The PDK used here is ASAP7 with modified .lib files: the timing, capacitance and power values were changed, while the .lef, .gds and wire RC files are unchanged. All results below are for the modified .lib, and differ from what the original PDK gives.

## src/rtl/serial_magnitude_comparator.sv

```systemverilog
// Serial magnitude comparator.
// Compares two WIDTH-bit operands 2 bits per cycle, starting at the MSB slice.
// It stops at the first slice that differs.
// Results are reported with a start/busy/done handshake and equal/greater/less flags.
// Optional macro SIGNED_COMPARE_EN: the operands are treated as two's complement.
// The MSB of each latched operand is inverted, which maps signed order onto unsigned order.
module serial_magnitude_comparator #(
  parameter int unsigned WIDTH = 16,
  parameter int unsigned IDX_W = 4
) (
  input  logic             clk,
  input  logic             reset,
  input  logic             start,
  input  logic [WIDTH-1:0] a,
  input  logic [WIDTH-1:0] b,
  output logic             busy,
  output logic             done,
  output logic             equal,
  output logic             a_greater,
  output logic             a_less
);

  localparam int unsigned N = WIDTH / 2;
  localparam logic [IDX_W-1:0] LastIdx = IDX_W'(N - 1);

  typedef enum logic {StIdle, StCompare} state_e;

  state_e           state_q, state_d;
  logic [WIDTH-1:0] a_q, b_q;
  logic [WIDTH-1:0] a_eff, b_eff;
  logic [IDX_W-1:0] idx_q;
  logic             done_q, equal_q, greater_q, less_q;
  logic [1:0]       slice_a, slice_b;
  logic             slice_gt, slice_lt, last_slice, decided;

`ifdef SIGNED_COMPARE_EN
  // Flipping the sign bit turns two's-complement order into unsigned order
  localparam logic [WIDTH-1:0] SignMask = {1'b1, {(WIDTH-1){1'b0}}};
  assign a_eff = a_q ^ SignMask;
  assign b_eff = b_q ^ SignMask;
`else
  assign a_eff = a_q;
  assign b_eff = b_q;
`endif

  // Select the 2-bit slice addressed by idx and compare it
  always_comb begin
    slice_a = 2'b00;
    slice_b = 2'b00;
    for (int i = 0; i < int'(N); i++) begin
      if (idx_q == IDX_W'(i)) begin
        slice_a = a_eff[2*i +: 2];
        slice_b = b_eff[2*i +: 2];
      end
    end
    slice_gt   = slice_a > slice_b;
    slice_lt   = slice_a < slice_b;
    last_slice = idx_q == '0;
    decided    = slice_gt || slice_lt || last_slice;
  end

  // State register
  always_ff @(posedge clk or posedge reset) begin
    if (reset) begin
      state_q <= StIdle;
    end else begin
      state_q <= state_d;
    end
  end

  // Next-state logic
  always_comb begin
    state_d = state_q;
    unique case (state_q)
      StIdle:    if (start) state_d = StCompare;
      StCompare: if (decided) state_d = StIdle;
      default:   state_d = StIdle;
    endcase
  end

  // Operand capture, slice index and result flags
  always_ff @(posedge clk or posedge reset) begin
    if (reset) begin
      a_q       <= '0;
      b_q       <= '0;
      idx_q     <= '0;
      done_q    <= 1'b0;
      equal_q   <= 1'b0;
      greater_q <= 1'b0;
      less_q    <= 1'b0;
    end else begin
      done_q <= 1'b0;
      unique case (state_q)
        StIdle: begin
          if (start) begin
            a_q       <= a;
            b_q       <= b;
            idx_q     <= LastIdx;
            equal_q   <= 1'b0;
            greater_q <= 1'b0;
            less_q    <= 1'b0;
          end
        end
        StCompare: begin
          if (slice_gt) begin
            greater_q <= 1'b1;
            done_q    <= 1'b1;
          end else if (slice_lt) begin
            less_q <= 1'b1;
            done_q <= 1'b1;
          end else if (last_slice) begin
            equal_q <= 1'b1;
            done_q  <= 1'b1;
          end else begin
            idx_q <= idx_q - 1'b1;
          end
        end
        default: ;
      endcase
    end
  end

  // Outputs
  always_comb begin
    busy      = state_q == StCompare;
    done      = done_q;
    equal     = equal_q;
    a_greater = greater_q;
    a_less    = less_q;
  end

endmodule

```

## config.mk

```make
export PLATFORM = asap7
export DESIGN_NAME = serial_magnitude_comparator
export DESIGN_NICKNAME = d
export VERILOG_FILES = /design/src/rtl/serial_magnitude_comparator.sv
export SDC_FILE = /design/constraint.sdc
export NUM_CORES = 1
export LEC_CHECK = 0
export ABC_AREA = 1
export BC_NLDM_LIB_FILES = /design/modified/asap7sc7p5t_AO_RVT_FF_nldm_211120.lib /design/modified/asap7sc7p5t_INVBUF_RVT_FF_nldm_220122.lib /design/modified/asap7sc7p5t_OA_RVT_FF_nldm_211120.lib /design/modified/asap7sc7p5t_SIMPLE_RVT_FF_nldm_211120.lib /design/modified/asap7sc7p5t_SEQ_RVT_FF_nldm_220123.lib
export BUFFER_PORTS_ARGS = -buffer_cell BUFx2_ASAP7_75t_R
export CAP_MARGIN = 15
export CORE_MARGIN = 3
export CORE_UTILIZATION = 35
export CORNER = BC
export DETAILED_ROUTE_END_ITERATION = 8
export PLACE_DENSITY = 0.63
export SYNTH_ARGS = -nofsm -noshare
export SYNTH_HDL_FRONTEND = slang
export SYNTH_SLANG_ARGS = --single-unit
```

## constraint.sdc

```tcl
# times in ps, capacitances in fF
create_clock -name clk -period 870 [get_ports clk]
set_input_delay 0 -clock clk [delete_from_list [all_inputs] [get_ports clk]]
set_output_delay 0 -clock clk [all_outputs]
set_load 2 [all_outputs]
```

## asap7_excerpts/config.mk

```make
# From asap7/config.mk (excerpt)
# A value set with ?= is a default, which the design's own settings replace.
export DONT_USE_CELLS          = *x1p*_ASAP7* *xp*_ASAP7*
export DONT_USE_CELLS          += SDF* ICG*
export IO_PLACER_H             ?= M4
export IO_PLACER_V             ?= M5
export MIN_ROUTING_LAYER       ?= M2
export MIN_CLK_ROUTING_LAYER   ?= M4
export MAX_ROUTING_LAYER       ?= M7
```

## asap7_excerpts/tech.lef

```lef
# From asap7/lef/asap7_tech_1x_201209.lef (excerpt)
LAYER M1
  TYPE ROUTING ;
  DIRECTION VERTICAL ;
  PITCH 0.036 ;
  WIDTH 0.018 ;
END M1
LAYER M2
  TYPE ROUTING ;
  DIRECTION HORIZONTAL ;
  WIDTH 0.018 ;
  PITCH 0.045 0.036 ;
END M2
LAYER M3
  TYPE ROUTING ;
  DIRECTION VERTICAL ;
  PITCH 0.036 ;
  WIDTH 0.018 ;
END M3
LAYER M4
  TYPE ROUTING ;
  DIRECTION HORIZONTAL ;
  PITCH 0.048 ;
  WIDTH 0.024 ;
END M4
LAYER M5
  TYPE ROUTING ;
  DIRECTION VERTICAL ;
  PITCH 0.048 ;
  WIDTH 0.024 ;
END M5
LAYER M6
  TYPE ROUTING ;
  DIRECTION HORIZONTAL ;
  PITCH 0.064 ;
  WIDTH 0.032 ;
END M6
LAYER M7
  TYPE ROUTING ;
  DIRECTION VERTICAL ;
  PITCH 0.064 ;
  WIDTH 0.032 ;
  TYPE ROUTING ;
  DIRECTION VERTICAL ;
END M7
# From asap7/lef/asap7sc7p5t_28_R_1x_220121a.lef (excerpt)
SITE asap7sc7p5t
  CLASS CORE ;
  SIZE 0.054 BY 0.270 ;
END asap7sc7p5t
```

## asap7_excerpts/setRC.tcl

```tcl
# From asap7/setRC.tcl (excerpt)
# Resistance in kohm and capacitance in fF, per um of wire. Final timing uses extracted values instead.
set_layer_rc -layer M2 -resistance 4.62311E-02 -capacitance 1.84542E-01
set_layer_rc -layer M3 -resistance 3.63251E-02 -capacitance 1.53955E-01
set_layer_rc -layer M4 -resistance 2.03083E-02 -capacitance 1.89434E-01
set_layer_rc -layer M5 -resistance 1.93005E-02 -capacitance 1.71593E-01
set_layer_rc -layer M6 -resistance 1.18619E-02 -capacitance 1.76146E-01
set_layer_rc -layer M7 -resistance 1.25311E-02 -capacitance 1.47030E-01
set_wire_rc -signal -resistance 3.23151E-02 -capacitance 1.73323E-01
set_wire_rc -clock -resistance 5.13971E-02 -capacitance 1.44549E-01
```

## asap7_excerpts/modified/cells.lib

```liberty
/* modified .lib: these are not the original PDK's values */
/* Excerpt of the modified library that the flow read. Cells: for some kinds of gate, the type with
   the most total area after synthesis of the first run. Some cells of the worst setup path after
   layout of the first run are included. Delay tables are given for some arcs of that path, cut to
   the rows and columns near its slews and loads. Where several tables fit an arc's edges, the
   slowest sets its delay; tables that set no delay on this path are left out. The other tables are
   samples, cut to their first index points. Units and nominal conditions, the same in each file,
   are given once. Other cells, attributes and tables are omitted. */
/* /design/modified/asap7sc7p5t_AO_RVT_FF_nldm_211120.lib (modified) */
library (asap7sc7p5t_AO_RVT_FF_nldm_211120) {
  delay_model : table_lookup;
  capacitive_load_unit (1,ff);
  leakage_power_unit : "1pW";
  time_unit : "1ps";
  voltage_unit : "1V";
  nom_voltage : 0.77;
  lu_table_template (delay_template_7x7_x1) {
    variable_1 : input_net_transition;
    variable_2 : total_output_net_capacitance;
  }
  power_lut_template (power_template_7x7_x1) {
    variable_1 : input_transition_time;
    variable_2 : total_output_net_capacitance;
  }
  cell (AO21x1_ASAP7_75t_R) {
    area : 0.08748;
    leakage_power () {
      value : 211.599;
    }
    pin (Y) {
      direction : output;
      function : "(A1 * A2) + (B)";
      internal_power () {
        related_pin : "B";
        when : "(!A1 * !A2)";
        rise_power (power_template_7x7_x1) {
          index_1 ("5, 10, 20");
          index_2 ("0.72, 1.44");
          values ( \
            "0.103387, 0.108251", \
            "0.0984231, 0.102425", \
            "0.0955164, 0.0991443" \
          );
        }
      }
    }
    pin (A1) {
      direction : input;
      capacitance : 0.607608;
    }
    pin (A2) {
      direction : input;
      capacitance : 0.62149;
    }
    pin (B) {
      direction : input;
      capacitance : 0.621774;
    }
  }
  cell (AOI21x1_ASAP7_75t_R) {
    area : 0.11664;
    pin (Y) {
      direction : output;
      function : "(!A1 * !B) + (!A2 * !B)";
      timing () {
        related_pin : "A2";
        timing_sense : negative_unate;
        timing_type : combinational;
        cell_rise (delay_template_7x7_x1) {
          index_1 ("5, 10, 20, 40");
          index_2 ("2.88, 5.76, 11.52");
          values ( \
            "16.1611, 25.154, 43.0965", \
            "17.6638, 26.6525, 44.6738", \
            "20.6184, 29.6959, 47.691", \
            "25.191, 35.3299, 53.6206" \
          );
        }
      }
    }
    pin (A1) {
      direction : input;
      capacitance : 1.21499;
    }
    pin (A2) {
      direction : input;
      capacitance : 1.06797;
    }
    pin (B) {
      direction : input;
      capacitance : 1.21679;
    }
  }
}
/* /design/modified/asap7sc7p5t_INVBUF_RVT_FF_nldm_220122.lib (modified) */
library (asap7sc7p5t_INVBUF_RVT_FF_nldm_211120) {
  lu_table_template (delay_template_7x7_x1) {
    variable_1 : input_net_transition;
    variable_2 : total_output_net_capacitance;
  }
  cell (BUFx2_ASAP7_75t_R) {
    area : 0.0729;
    leakage_power () {
      value : 115.682;
    }
    pin (Y) {
      direction : output;
      function : "A";
      timing () {
        related_pin : "A";
        timing_sense : positive_unate;
        timing_type : combinational;
        cell_rise (delay_template_7x7_x1) {
          index_1 ("5, 10, 20");
          index_2 ("1.44, 2.88, 5.76");
          values ( \
            "13.603, 16.0545, 20.4017", \
            "15.2375, 17.6828, 22.0326", \
            "18.1342, 20.5642, 24.903" \
          );
        }
      }
    }
    pin (A) {
      direction : input;
      capacitance : 0.773236;
    }
  }
  cell (INVx1_ASAP7_75t_R) {
    area : 0.04374;
    leakage_power () {
      value : 45.6627;
    }
    pin (Y) {
      direction : output;
      function : "!A";
      timing () {
        related_pin : "A";
        timing_sense : negative_unate;
        timing_type : combinational;
        cell_rise (delay_template_7x7_x1) {
          index_1 ("5, 10");
          index_2 ("0.72, 1.44, 2.88");
          values ( \
            "4.68473, 6.46604, 9.95413", \
            "6.01789, 7.98289, 11.4553" \
          );
        }
      }
    }
    pin (A) {
      direction : input;
      capacitance : 0.793111;
    }
  }
}
/* /design/modified/asap7sc7p5t_OA_RVT_FF_nldm_211120.lib (modified) */
library (asap7sc7p5t_OA_RVT_FF_nldm_211120) {
  lu_table_template (delay_template_7x7_x1) {
    variable_1 : input_net_transition;
    variable_2 : total_output_net_capacitance;
  }
  cell (OAI21x1_ASAP7_75t_R) {
    area : 0.11664;
    leakage_power () {
      value : 123.626;
    }
    pin (Y) {
      direction : output;
      function : "(!A1 * !A2) + (!B)";
      timing () {
        related_pin : "A1";
        timing_sense : negative_unate;
        timing_type : combinational;
        cell_rise (delay_template_7x7_x1) {
          index_1 ("5, 10, 20");
          index_2 ("0.72, 1.44");
          values ( \
            "9.45388, 11.8296", \
            "11.3206, 13.6591", \
            "14.436, 17.3284" \
          );
        }
      }
    }
    pin (A1) {
      direction : input;
      capacitance : 1.43748;
    }
    pin (A2) {
      direction : input;
      capacitance : 1.25155;
    }
    pin (B) {
      direction : input;
      capacitance : 1.59951;
    }
  }
}
/* /design/modified/asap7sc7p5t_SIMPLE_RVT_FF_nldm_211120.lib (modified) */
library (asap7sc7p5t_SIMPLE_RVT_FF_nldm_250407) {
  lu_table_template (delay_template_7x7) {
    variable_1 : input_net_transition;
    variable_2 : total_output_net_capacitance;
  }
  power_lut_template (power_template_7x7) {
    variable_1 : input_transition_time;
    variable_2 : total_output_net_capacitance;
  }
  cell (AND2x2_ASAP7_75t_R) {
    area : 0.08748;
    cell_leakage_power : 173.64;
    leakage_power () {
      value : 173.64;
    }
    pin (Y) {
      direction : output;
      function : "(A * B)";
      timing () {
        related_pin : "A";
        timing_sense : positive_unate;
        timing_type : combinational;
        cell_rise (delay_template_7x7) {
          index_1 ("5, 10");
          index_2 ("1.44, 2.88");
          values ( \
            "22.7227, 26.6135", \
            "24.2394, 28.1265" \
          );
        }
      }
    }
    pin (A) {
      direction : input;
      capacitance : 0.571182;
    }
    pin (B) {
      direction : input;
      capacitance : 0.582781;
    }
  }
  cell (NAND2x1_ASAP7_75t_R) {
    area : 0.08748;
    cell_leakage_power : 92.0087;
    leakage_power () {
      value : 92.0087;
    }
    pin (Y) {
      direction : output;
      function : "(!A) + (!B)";
      timing () {
        related_pin : "B";
        timing_sense : negative_unate;
        timing_type : combinational;
        cell_fall (delay_template_7x7) {
          index_1 ("20, 40");
          index_2 ("1.44, 2.88, 5.76");
          values ( \
            "15.5355, 21.5651, 31.1615", \
            "19.1535, 27.1292, 39.575" \
          );
        }
      }
    }
    pin (A) {
      direction : input;
      capacitance : 1.30557;
    }
    pin (B) {
      direction : input;
      capacitance : 1.30747;
    }
  }
  cell (NAND2x2_ASAP7_75t_R) {
    area : 0.1458;
    pin (Y) {
      direction : output;
      function : "(!A) + (!B)";
      timing () {
        related_pin : "B";
        timing_sense : negative_unate;
        timing_type : combinational;
        cell_rise (delay_template_7x7) {
          index_1 ("40, 80");
          index_2 ("23.04, 46.08, 92.16");
          values ( \
            "74.1995, 121.929, 216.999", \
            "95.7062, 144.011, 239.004" \
          );
        }
      }
    }
    pin (A) {
      direction : input;
      capacitance : 2.5399;
    }
    pin (B) {
      direction : input;
      capacitance : 2.68833;
    }
  }
  cell (NOR3x1_ASAP7_75t_R) {
    area : 0.16038;
    cell_leakage_power : 63.0327;
    leakage_power () {
      value : 63.0327;
    }
    pin (Y) {
      direction : output;
      function : "(!A * !B * !C)";
      timing () {
        related_pin : "B";
        timing_sense : negative_unate;
        timing_type : combinational;
        cell_fall (delay_template_7x7) {
          index_1 ("80, 160, 320");
          index_2 ("0.72, 1.44, 2.88");
          values ( \
            "25.1538, 29.5524, 36.9964", \
            "33.6532, 39.211, 48.9122", \
            "46.0612, 53.1985, 65.8604" \
          );
        }
      }
      internal_power () {
        related_pin : "C";
        rise_power (power_template_7x7) {
          index_1 ("5, 10, 20");
          index_2 ("0.72, 1.44");
          values ( \
            "1.78037, 1.78605", \
            "1.76684, 1.77372", \
            "1.75648, 1.76152" \
          );
        }
      }
    }
    pin (A) {
      direction : input;
      capacitance : 1.42088;
    }
    pin (B) {
      direction : input;
      capacitance : 1.38253;
    }
    pin (C) {
      direction : input;
      capacitance : 1.34363;
    }
  }
  cell (TIEHIx1_ASAP7_75t_R) {
    area : 0.04374;
    cell_leakage_power : 1.83347;
    leakage_power () {
      value : 1.83347;
    }
    pin (H) {
      direction : output;
      function : "1";
    }
  }
  cell (XOR2x1_ASAP7_75t_R) {
    area : 0.17496;
    cell_leakage_power : 274.691;
    leakage_power () {
      value : 274.691;
    }
    pin (Y) {
      direction : output;
      function : "(A * !B) + (!A * B)";
      timing () {
        related_pin : "A";
        timing_sense : positive_unate;
        timing_type : combinational;
        when : "!B";
        cell_rise (delay_template_7x7) {
          index_1 ("40, 80, 160");
          index_2 ("0.72, 1.44, 2.88");
          values ( \
            "19.1932, 21.1609, 24.8615", \
            "23.1645, 25.1361, 28.8176", \
            "27.9227, 29.9931, 33.6796" \
          );
        }
      }
    }
    pin (A) {
      direction : input;
      capacitance : 1.97252;
    }
    pin (B) {
      direction : input;
      capacitance : 1.96843;
    }
  }
}
/* /design/modified/asap7sc7p5t_SEQ_RVT_FF_nldm_220123.lib (modified) */
library (asap7sc7p5t_SEQ_RVT_FF_nldm_220123) {
  lu_table_template (delay_template_7x7) {
    variable_1 : input_net_transition;
    variable_2 : total_output_net_capacitance;
  }
  power_lut_template (passive_power_template_7x1) {
    variable_1 : input_transition_time;
  }
  cell (DFFASRHQNx1_ASAP7_75t_R) {
    area : 0.37908;
    leakage_power () {
      value : 274.566;
    }
    pin (QN) {
      direction : output;
      function : "IQN";
      timing () {
        related_pin : "CLK";
        timing_sense : non_unate;
        timing_type : rising_edge;
        cell_fall (delay_template_7x7) {
          index_1 ("20, 40, 80");
          index_2 ("5.76, 11.52");
          values ( \
            "71.6614, 89.9898", \
            "76.553, 94.8925", \
            "83.0517, 101.411" \
          );
        }
      }
    }
    pin (CLK) {
      direction : input;
      capacitance : 0.568562;
      internal_power () {
        when : "(!D * !RESETN * !SETN * !QN)";
        rise_power (passive_power_template_7x1) {
          index_1 ("5, 10");
          values ( \
            "0.297705, 0.293397" \
          );
        }
      }
    }
    pin (D) {
      direction : input;
      capacitance : 0.704475;
    }
    pin (RESETN) {
      direction : input;
      capacitance : 0.907287;
    }
    pin (SETN) {
      direction : input;
      capacitance : 1.31584;
    }
    ff (IQN,IQNN) {
      clear : "!SETN";
      clocked_on : "CLK";
      next_state : "!D";
      preset : "!RESETN";
    }
  }
}
```

(results with the modified .lib)
**The excerpt's cells in the synthesized netlist of the first run**

Cells by type:

| cell type | count | area (um2) |
|---|---|---|
| DFFASRHQNx1 | 41 | 15.542 |
| NOR3x1 | 34 | 5.453 |
| AO21x1 | 34 | 2.974 |
| NAND2x1 | 12 | 1.050 |
| AOI21x1 | 8 | 0.933 |
| INVx1 | 16 | 0.700 |
| BUFx2 | 7 | 0.510 |
| OAI21x1 | 3 | 0.350 |
| XOR2x1 | 2 | 0.350 |
| NAND2x2 | 2 | 0.292 |
| AND2x2 | 1 | 0.087 |
| TIEHIx1 | 1 | 0.044 |
| types not in the excerpt (15) | 82 | 8.267 |
| all cells | 243 | 36.552 |

**Cell delays on the worst setup path of the routed design of the first run**

Loads are pin plus wire capacitance. Wire resistance can move a delay away from a plain table lookup.

- Path type: register to register
- Launch clock arrival: 46.0 ps

Arcs:

| cell type | pins | edges | input wire delay (ps) | input slew (ps) | output load (fF) | arc delay (ps) | arrival at the output (ps) |
|---|---|---|---|---|---|---|---|
| DFFASRHQNx1 | CLK->QN | rise->fall | 0.0 | 33.0 | 6.23 | 76.2 | 122.1 |
| NAND2x2 | B->Y | fall->rise | 0.4 | 51.8 | 26.84 | 85.8 | 208.2 |
| NOR3x1 | B->Y | rise->fall | 5.8 | 147.9 | 1.11 | 35.3 | 249.3 |
| NOR2x1 | B->Y | fall->rise | 0.0 | 39.0 | 1.36 | 17.5 | 266.9 |
| NAND2x1 | B->Y | rise->fall | 0.1 | 22.5 | 2.21 | 19.3 | 286.3 |
| NOR2x2 | A->Y | fall->rise | 0.2 | 25.7 | 9.27 | 26.2 | 312.7 |
| XOR2x1 | A->Y | rise->rise | 0.5 | 41.7 | 2.66 | 24.4 | 337.5 |
| NOR2x1 | B->Y | rise->fall | 0.2 | 25.0 | 1.10 | 13.1 | 350.9 |
| AOI21x1 | A2->Y | fall->rise | 0.0 | 16.1 | 4.47 | 24.3 | 375.3 |
| NOR2x1 | B->Y | rise->fall | 0.2 | 56.2 | 1.26 | 18.4 | 394.0 |
| AOI21x1 | B->Y | fall->rise | 0.1 | 21.6 | 0.80 | 14.7 | 408.7 |

- Arrival: 408.8 ps
- Required time: 900.4 ps
- Setup slack: 491.6 ps

(results with the modified .lib)
==> impl_results.md, run 1 <==
* First-pass GRT wire length at about 1300 um
* Critical Path Slowest Stage Cell: NAND2x2
* Non-Filler Instances at around 500
* Vias per cell at around 5.4
* Syn. warnings at 1
* Hold_sp: b[12]
* Routed Antenna Nets at 0
* I/O pin cnt at 40
* CP required at ~900 ps
* Worst Max-Slew Pin Slew at around 230 ps
* Setup violations, final at 0
* H-tree Lvls at 2
* Clock sink total at 41
* Register area at around 16 um^2
* Die height at around 16 um
* WP buf/inv at 0
* Reg clk slew, reported paths at 36 ps
* Commonest cells after routing, fill and taps aside: BUFx2 (146), NOR2x1 (60), DFFASRHQNx1 (41), TIEHIx1 (41)
* Cells on worst reg2reg path at 10
* Top Family by Delay on Critical Path: simple AND/OR/NAND/NOR gates
* Peak supply drop at approximately 2.8 mV
* Final Util at 51.3%
* Die W at roughly 16 um
* Fin. Hold Viols at 0
* Avg Inst Size Synth at around 0.15 um^2
* Nets@finish at between 400 and 500
* Core area at about 99 um^2
* Area occupied by multi-input gates at between 15 and 20 um^2
* Min Tclk post-route at around 380 ps
* Worst hold slack at approximately 2.2 ps
* Most common cell after layout, fill and taps aside: BUFx2
* Cell Chain, Critical Path: NAND2x2, NOR3x1, NOR2x1, NAND2x1, NOR2x2, XOR2x1, NOR2x1, AOI21x1, NOR2x1, AOI21x1
* Clock network power share at under 10%
* Row Count at 36
* TritonRoute pass-1 iters at 3
* Final instance area at 50.6 um^2
* Crit end category: register
* Hold EP: b_eff[12]
* P_int at around 0.00027 W
* Gr ovfl total at 0
* WS Path Type: register to register
* Share of cells above drive strength 1 at roughly two fifths
* Bufs on Longest Clock Path at 2
* DRT iter0 DRCs at 83
* Routed WL at 742 um
* Reg power frac at between 20% and 30%
* Worst-path maximum fanout at 17
* Later-pin clock latency in the skew report at roughly 48 ps
* I/O Buffers at 39
* Outcome: completed
* P&R area growth vs syn at 38.4%
* Largest net degree at the start of global routing at around 70
* Hold Crit Depth at 5
* Clock buffer count from CTS at 5
* F_max at roughly 2600 MHz
* Number of global-route vias before repair at 2658
* Fin crit share at 43.5%
* Sw Pwr at about 0.00025 W
* Post-DP Area at 42.4 um^2
* Worst hold path class: input port to register
* Placed Cells at between 300 and 400
* Final Skew at 5.29 ps
* WP data arrival at just over 400 ps
* Total vias in the final route at 2651
* Reg2Reg Setup Slack at just under 500 ps
* Post-synthesis instance area at about 37 um^2
* Logic pwr share at between 60 and 70%
* Die area at 263 um^2
* Startpoint types: register
* Maxcap violations at 0
* RSZ-0062 raised after global routing: false
* CTS tree: done
* FF+latch count, synth at 41
* FF-to-FF Start: idx_q[2]
* Root Buffer: BUFx2
* Routability Congestion at between 0.5 and 0.6
* Cell Pwr Density at approximately 10000 nW/um^2
* Ant diodes at 0
* Final HPWL DP at 529 um
* Setup TNS at 0 ps
* Post-synthesis cell type count at 27
* Switching share of power at approximately 49%
* Mapped Cells at between 200 and 250
* Static leakage at around 33 nW
* Drt wl/cell at ~1.5 um
* Starting Density at 37.0%
* Reg2reg end: idx_q[0]
* FILL cells at roughly 520
* Post-synthesis sequential area ratio at 42.5%
* Worst path most repeated cell: NOR2x1
* Remaining DRCs at 0
* Slew headroom at approximately 28%
* Fin. max-slew vios at 0
* Max incr delay on CP at between 80 and 90 ps
* Overall Global Routing Usage at under 10%
* PostCTS Resize Cnt at 0
[sequential cells by signal (all words and copies together), names as in the netlist]
register,flops
busy,1
b_eff,16
a_less,1
done,1
equal,1
a_greater,1
a_eff,16
idx_q,4
[power by group through the flow]
stage	Combinational, W	Sequential [W]	Clock (W)
after CTS	0.000330	0.000150	0.0000432
after detailed placement	0.000290	0.000152	0
after floorplan	0.000273	0.000145	0
after global placement	0.000287	0.000153	0
final	0.000331	0.000150	0.0000423
after global routing	0.000347	0.000153	0.0000449
[worst max-delay path by stage]
stage	from	end	slack (ps)	cells after the start
floorplan	idx_q[2]	equal	546	11
global placement	idx_q[2]	equal	507	10
detailed placement	idx_q[2]	idx_q[0]	500	10
CTS	idx_q[2]	idx_q[0]	493	10
global route	idx_q[3]	idx_q[0]	474	10
finish	idx_q[2]	idx_q[0]	492	10
[synth_stat cells]
library cell  instances  area (um^2)
NOR2x1               60         5.25
DFFASRHQNx1          41         15.5
AO21x1               34         2.97
NOR3x1               34         5.45
INVx1                16        0.700
NAND2x1              12         1.05
AOI21x1               8        0.933
BUFx2                 7        0.510
NOR2x2                5        0.729
INVx2                 4        0.233
OAI21x1               3        0.350
NAND2x2               2        0.292
XNOR2x2               2        0.321
XOR2x1                2        0.350
AND2x2                1       0.0875
AO31x2                1        0.233
AO32x1                1        0.117
BUFx12f               1        0.262
BUFx3                 1       0.0875
BUFx4f                1        0.117
BUFx6f                1        0.146
INVx3                 1       0.0729
NOR3x2                1        0.292
OA21x2                1        0.102
OAI22x1               1        0.146
TIEHIx1               1       0.0437
XOR2x2                1        0.160
[per-stage QoR]
step | total power [W] | setup WS, ps
global route | 0.000544 | 474
detailed placement | 0.000443 | 500
global placement | 0.000439 | 507
CTS | 0.000524 | 493
finish | 0.000523 | 492
floorplan | 0.000418 | 546
[cell type report]
cell class	count	share of cell area (%)
tap	72	4.15
multi-input combinational	169	37.2
timing repair buffer	143	21.0
clock buffer	6	1.07
clock inverter	2	0.317
inverter	21	1.99
sequential	41	30.7
tie	41	3.55
[timing repair]
action | 4_1_cts | 5_1_grt
setup buffers | 0 | 0
hold endpoints to repair | 55 | 0
hold buffers | 102 | 0
endpoints found under the setup margin | 0 | 0
[metal layers]
| layer | track usage (%) | vias to the layer above | routed length [um] | share of wire [%] |
|---|---|---|---|---|
| M7 | 0 | - | 0 | 0 |
| M6 | 0 | 0 | 0 | 0 |
| M5 | 2.21 | 0 | 62 | 8.4 |
| M4 | 1.66 | 28 | 74 | 10 |
| M3 | 6.30 | 103 | 324 | 44 |
| M2 | 7.37 | 1422 | 280 | 38 |
| M1 | - | 1098 | - | - |
[logic make-up (layout without fill, tap and decap cells)]
logic type	count (synthesis)	after routing	share of synthesized area (%)
XOR/XNOR	5	5	2.27
other	1	41	0.120
AND/OR/NAND/NOR	115	115	36.0
buffers and inverters	32	172	5.82
AO/OA/AOI/OAI	49	49	13.3
flip-flops	41	41	42.5
[worst reg2reg max path, stage delays in order, from the launching register on]
cell         delay, ps
DFFASRHQNx1         76
NAND2x2             86
NOR3x1              41
NOR2x1              18
NAND2x1             19
NOR2x2              26
XOR2x1              25
NOR2x1              13
AOI21x1             24
NOR2x1              19
AOI21x1             15
(Power assumes the default switching activity.)
==> inputs of run 2 (changes only) <==
==> constraint.sdc (replaced) <==
# times in ps, capacitances in fF
create_clock -name clk -period 370 [get_ports clk]
set_input_delay 0 -clock clk [delete_from_list [all_inputs] [get_ports clk]]
set_output_delay 0 -clock clk [all_outputs]
set_load 2 [all_outputs]
(results with the modified .lib)
==> run 2 against run 1 <==
Routed wire length up 1.6%. Non-clock buffer count up 3. Total power up 140%. Register-to-register slack worse by 460 ps. Via count down 0.23%. Setup slack worse by 460 ps. Hold slack worse by 0.067 ps.
==> impl_results.md, run 2 (synthesized netlist as in run 1, its figures left out) <==
* Top Family by Delay on Critical Path: simple AND/OR/NAND/NOR gates
* Routed WL at 754 um
* Cells on worst reg2reg path at 11
* Die height at 16.2 um
* Final Skew at 5.49 ps
* Routability Congestion at approximately 0.54
* Die W at approximately 16 um
* TritonRoute pass-1 iters at 2
* Fin. Hold Viols at 0
* Worst path depth at 11
* I/O pin cnt at 40
* Routed Antenna Nets at 0
* Commonest cells after routing, fill and taps aside: BUFx2 (147), NOR2x1 (60), DFFASRHQNx1 (41), TIEHIx1 (41)
* P&R area growth vs syn at 39.4%
* Overall Global Routing Usage at under 10%
* Cell Chain, Critical Path: NAND2x2, BUFx3, NOR3x1, NOR2x1, NAND2x1, NOR2x2, XOR2x1, NOR2x1, AOI21x1, NOR2x1, AOI21x1
* Setup violations, final at 0
* F_max at ~3000 MHz
* Logic pwr share at 63.4%
* CTS tree: done
* RSZ-0062 raised after global routing: false
* WP buf/inv at 1
* Final Util at between 50% and 60%
* Hold Crit Depth at 5
* Static leakage at around 34 nW
* P_int at ~0.00063 W
* Final HPWL DP at between 500 and 600 um
* Cell Pwr Density at between 20000 and 25000 nW/um^2
* Fin. max-slew vios at 0
* Die area at roughly 260 um^2
* Most common cell after layout, fill and taps aside: BUFx2
* Register area at about 16 um^2
* Ant diodes at 0
* Later-pin clock latency in the skew report at 48 ps
* I/O Buffers at 39
* Row Count at 36
* Outcome: completed
* Sw Pwr at roughly 0.0006 W
* Clock sink total at 41
* Gr ovfl total at 0
* Startpoint types: register
* Setup TNS at 0 ps
* WP data arrival at about 370 ps
* Starting Density at a little under two fifths
* Clock network power share at ~8%
* CP required at between 400 and 500 ps
* Vias per cell at between 5 and 6
* Share of cells above drive strength 1 at 40.6%
* Switching share of power at a little under 50%
* Worst path most repeated cell: NOR2x1
* Worst hold path class: input port to register
* Crit end category: register
* Maxcap violations at 0
* Clock buffer count from CTS at 5
* Peak supply drop at slightly above 7 mV
* Slew headroom at 39.1%
* DRT iter0 DRCs at a little over 50
* Worst-path maximum fanout at 12
* Largest net degree at the start of global routing at just under 70
* Root Buffer: BUFx2
* Core area at between 90 and 100 um^2
* Total vias in the final route at between 2000 and 3000
* Worst Max-Slew Pin Slew at about 190 ps
* Max incr delay on CP at between 80 and 90 ps
* Reg clk slew, reported paths at 37 ps
* Min Tclk post-route at 339 ps
* Remaining DRCs at 0
* FILL cells at between 500 and 600
* Area occupied by multi-input gates at between 15 and 20 um^2
* PostCTS Resize Cnt at 0
* Reg power frac at ~28%
* Nets@finish at between 400 and 500
* Number of global-route vias before repair at roughly 2600
* WS Path Type: register to register
* Bufs on Longest Clock Path at 2
* H-tree Lvls at 2
* First-pass GRT wire length at around 1200 um
* Critical Path Slowest Stage Cell: DFFASRHQNx1
* Drt wl/cell at 1.51 um
* Fin crit share at approximately nine tenths
## run 2: cell count changes in the layout (fill, tap and decap cells not counted), sizes merged
| cell | previous run | this run |
|---|---|---|
| BUF | 149 | 152 |
## run 2: power groups by stage
stage	registers [W]	clock network, W	logic (W)
2_1_floorplan	0.000340	0	0.000643
3_3_place_gp	0.000358	0	0.000678
3_5_place_dp	0.000357	0	0.000682
4_1_cts	0.000353	0.000100	0.000778
5_1_grt	0.000358	0.000105	0.000818
6_report	0.000351	0.0000993	0.000781
## run 2: timing repair
| action | CTS | global route |
|---|---|---|
| hold buffers | 102 | 1 |
| endpoints found under the hold margin | 55 | 1 |
| setup buffers | 0 | 0 |
| endpoints found under the setup margin | 0 | 0 |
## run 2: per-layer routing
layer	track usage [%]	routed length, um	vias to the layer above
M1	-	-	1101
M2	7.05	273	1430
M3	6.70	353	90
M4	1.72	72	24
M5	1.94	55	0
M6	0	0	0
M7	0	0	-
## run 2: stage by stage
stage                     power (W)  std cells  setup WS, ps  hold WS (ps)  instance area [um^2]
after floorplan            0.000983        283          45.8          4.56                  38.3
after global placement      0.00104        386          40.5          17.6                  42.5
after CTS                   0.00123        497          31.9          1.50                  50.9
after global routing        0.00128        498          14.8         0.403                  50.9
after detailed placement    0.00104        387          36.2          17.7                  42.7
final                       0.00123        498          31.2          2.15                  50.9
## run 2: path summary, 6_finish.rpt
kind,startpoint,end,slack [ps]
max,idx_q[0],idx_q[0],31
min reg2reg,a_greater,a_greater,49
min in group asynchronous,reset,b_eff[14],3
max in group asynchronous,reset,a_eff[1],295
max reg2reg,idx_q[0],idx_q[0],31
min,b[4],b_eff[4],2
## run 2: area by class of cell
type / count / share of cell area [%]
clock inverters: 2 / 0.315
repair buffers: 146 / 21.5
well taps: 72 / 4.12
clock buffers: 6 / 1.06
tie cells: 41 / 3.52
flip-flops and latches: 41 / 30.5
multi-input cells: 169 / 37.0
inverters: 21 / 1.97
## run 2: worst register-to-register path, stage by stage (launching register included)
cell and delay (ps):
DFFASRHQNx1 83, NAND2x2 30, BUFx3 34, NOR3x1 24, NOR2x1 15, NAND2x1 18, NOR2x2 27, XOR2x1 25
NOR2x1 13, AOI21x1 24, NOR2x1 19, AOI21x1 16
==> inputs of run 3 (changes only) <==
--- a/config.mk
+++ b/config.mk
@@ -14,6 +14,7 @@
 export CORNER = BC
 export DETAILED_ROUTE_END_ITERATION = 8
 export PLACE_DENSITY = 0.63
+export RECOVER_POWER = 25
 export SYNTH_ARGS = -nofsm -noshare
 export SYNTH_HDL_FRONTEND = slang
 export SYNTH_SLANG_ARGS = --single-unit
(results with the modified .lib)
==> run 3 against run 2 <==
Count of clock-buffer cells in the layout stayed put. Clock power barely moved. Sequential share of layout area increased by 0.096 points. Routed wire length unchanged. Total power hardly changed. Sequential power about the same. Via count grew 0.15%. Hold slack got worse by 0.46 ps. Combinational power about the same. Critical path depth stayed put. Register-to-register slack is essentially flat.
==> impl_results.md, run 3 (synthesized netlist as in run 1, its figures left out) <==
* Routed Antenna Nets at 0
* Pre-CTS WS at approximately 36 ps
* WP buf/inv at 1
* P&R area growth vs syn at 38.9%
* Final setup margin at between 30 and 40 ps
* Vias per cell at around 5.3
* Die area at approximately 260 um^2
* WP data arrival at roughly 370 ps
* Clock network power share at under 10%
* Static leakage at 33.6 nW
* Total vias in the final route at approximately 2600
* Clock buffer count from CTS at 5
* Core area at between 90 and 100 um^2
* Fin. max-slew vios at 0
* Die W at between 15 and 20 um
* Setup violations, final at 0
* Share of cells above drive strength 1 at 40.6%
* PostCTS Resize Cnt at 0
* F_max at around 3000 MHz
* P_int at 0.000632 W
* Max incr delay on CP at 83 ps
* Final Skew at around 5.5 ps
* First-pass GRT wire length at roughly 1200 um
* M3 Use GR at under 10%
* Reg power frac at 28.6%
* Fin. Hold Viols at 0
* CTS tree: done
* Drt wl/cell at 1.51 um
* Final HPWL DP at between 500 and 600 um
* Top Family by Delay on Critical Path: simple AND/OR/NAND/NOR gates
* RSZ-0062 raised after global routing: false
* Slew headroom at about two fifths
* WS Path Type: register to register
* Crit end category: register
* CP required at 403 ps
* Critical Path Slowest Stage Cell: DFFASRHQNx1
* Cell Chain, Critical Path: NAND2x2, BUFx3, NOR3x1, NOR2x1, NAND2x1, NOR2x2, XOR2x1, NOR2x1, AOI21x1, NOR2x1, AOI21x1
* Worst Max-Slew Pin Slew at between 150 and 200 ps
* Root Buffer: BUFx2
* I/O Buffers at 39
* Reg clk slew, reported paths at around 34 ps
* Post-CTS Setup Inserts at 0
* Starting Density at between 30 and 40%
* Cell Pwr Density at approximately 24000 nW/um^2
* Outcome: completed
* Maxcap violations at 0
* Worst hold path class: input port to asynchronous set/reset pin
* Row Count at 36
* M4 Track Usage GR at about 1.7%
* H-tree Lvls at 2
* Ant diodes at 0
* Min Tclk post-route at ~340 ps
* GRT busiest layer: M2
* Clock sink total at 41
* Die height at around 16 um
* Worst hold slack at 1.69 ps
* Startpoint types: register
* Most common cell after layout, fill and taps aside: BUFx2
* DRT iter0 DRCs at just under 60
* Bufs on Longest Clock Path at 2
* Commonest cells after routing, fill and taps aside: BUFx2 (148), NOR2x1 (60), DFFASRHQNx1 (41), TIEHIx1 (41)
* I/O pin cnt at 40
* Setup TNS at 0 ps
* Later-pin clock latency in the skew report at ~48 ps
* Sw Pwr at roughly 0.0006 W
* Remaining DRCs at 0
* Gr ovfl total at 0
* Routability Congestion at ~0.54
* Overall Global Routing Usage at 3.55%
* Largest net degree at the start of global routing at a little under 70
* Switching share of power at between 40% and 50%
* Nets@finish at between 400 and 500
* Worst path most repeated cell: NOR2x1
* Peak supply drop at just over 7 mV
* Worst-path maximum fanout at 12
* Fin crit share at 91.6%
* TritonRoute pass-1 iters at 2
* Logic pwr share at 63.4%
* Routed WL at 754 um
* Routing usage on M2 at between 7 and 8%
* Number of global-route vias before repair at about 2600
run 3: cell types whose count changed in the layout (fill, tap and decap cells not counted):
cell,change
BUFx12,-1
BUFx2,+1
run 3: area by class of cell:
| cell class | count | area [um^2] |
|---|---|---|
| tie cells | 41 | 1.79 |
| multi-input cells | 169 | 18.8 |
| fillers | 545 | 47.9 |
| flip-flops and latches | 41 | 15.5 |
| clock inverters | 2 | 0.160 |
| well taps | 72 | 2.10 |
| inverters | 21 | 1.01 |
| clock buffers | 6 | 0.539 |
| repair buffers | 146 | 10.8 |
run 3: power by group through the flow:
stage / Sequential, W / Combinational, W / Clock (W)
floorplan: 0.000340 / 0.000643 / 0
global placement: 0.000358 / 0.000678 / 0
detailed placement: 0.000357 / 0.000682 / 0
CTS: 0.000353 / 0.000778 / 0.000100
global route: 0.000358 / 0.000817 / 0.000105
finish: 0.000351 / 0.000780 / 0.0000994
run 3: repair_timing:
item                                    in CTS  in global routing
hold endpoints to repair                    55                  1
hold buffers                               102                  1
endpoints found under the setup margin       0                  0
run 3: metal layers:
metal / wire length (um) / vias up
M5: 55 / 0
M7: 0 / -
M2: 273 / 1436
M4: 71 / 24
M3: 353 / 88
M6: 0 / 0
M1: - / 1101
run 3: worst paths after layout:
kind | to | slack (ps) | startpoint | cells past startpoint
worst max-delay path | idx_q[0] | 31 | idx_q[0] | 11
worst min-delay path | b_eff[14] | 2 | reset | 5
worst max register to register | idx_q[0] | 31 | idx_q[0] | 11
worst min register to register | a_greater | 49 | a_greater | 1
max in group asynchronous | a_eff[1] | 284 | reset | 6
min in group clk | b_eff[4] | 2 | b[4] | 5
run 3: worst register-to-register path, stage delays in order, from the launching register on:
cell and delay [ps]:
DFFASRHQNx1 83, NAND2x2 30, BUFx3 34, NOR3x1 24, NOR2x1 15, NAND2x1 18
NOR2x2 27, XOR2x1 25, NOR2x1 13, AOI21x1 24, NOR2x1 19, AOI21x1 16
run 3: metrics by stage:
step / utilization [%] / instance area [um^2] / cells / power [W]
floorplan: - / 38.3 / 283 / 0.000983
detailed placement: 43.3 / 42.7 / 387 / 0.00104
finish: 51.5 / 50.8 / 498 / 0.00123
CTS: 51.6 / 50.9 / 497 / 0.00123
global placement: 43.1 / 42.5 / 386 / 0.00104
global route: 51.5 / 50.8 / 498 / 0.00128
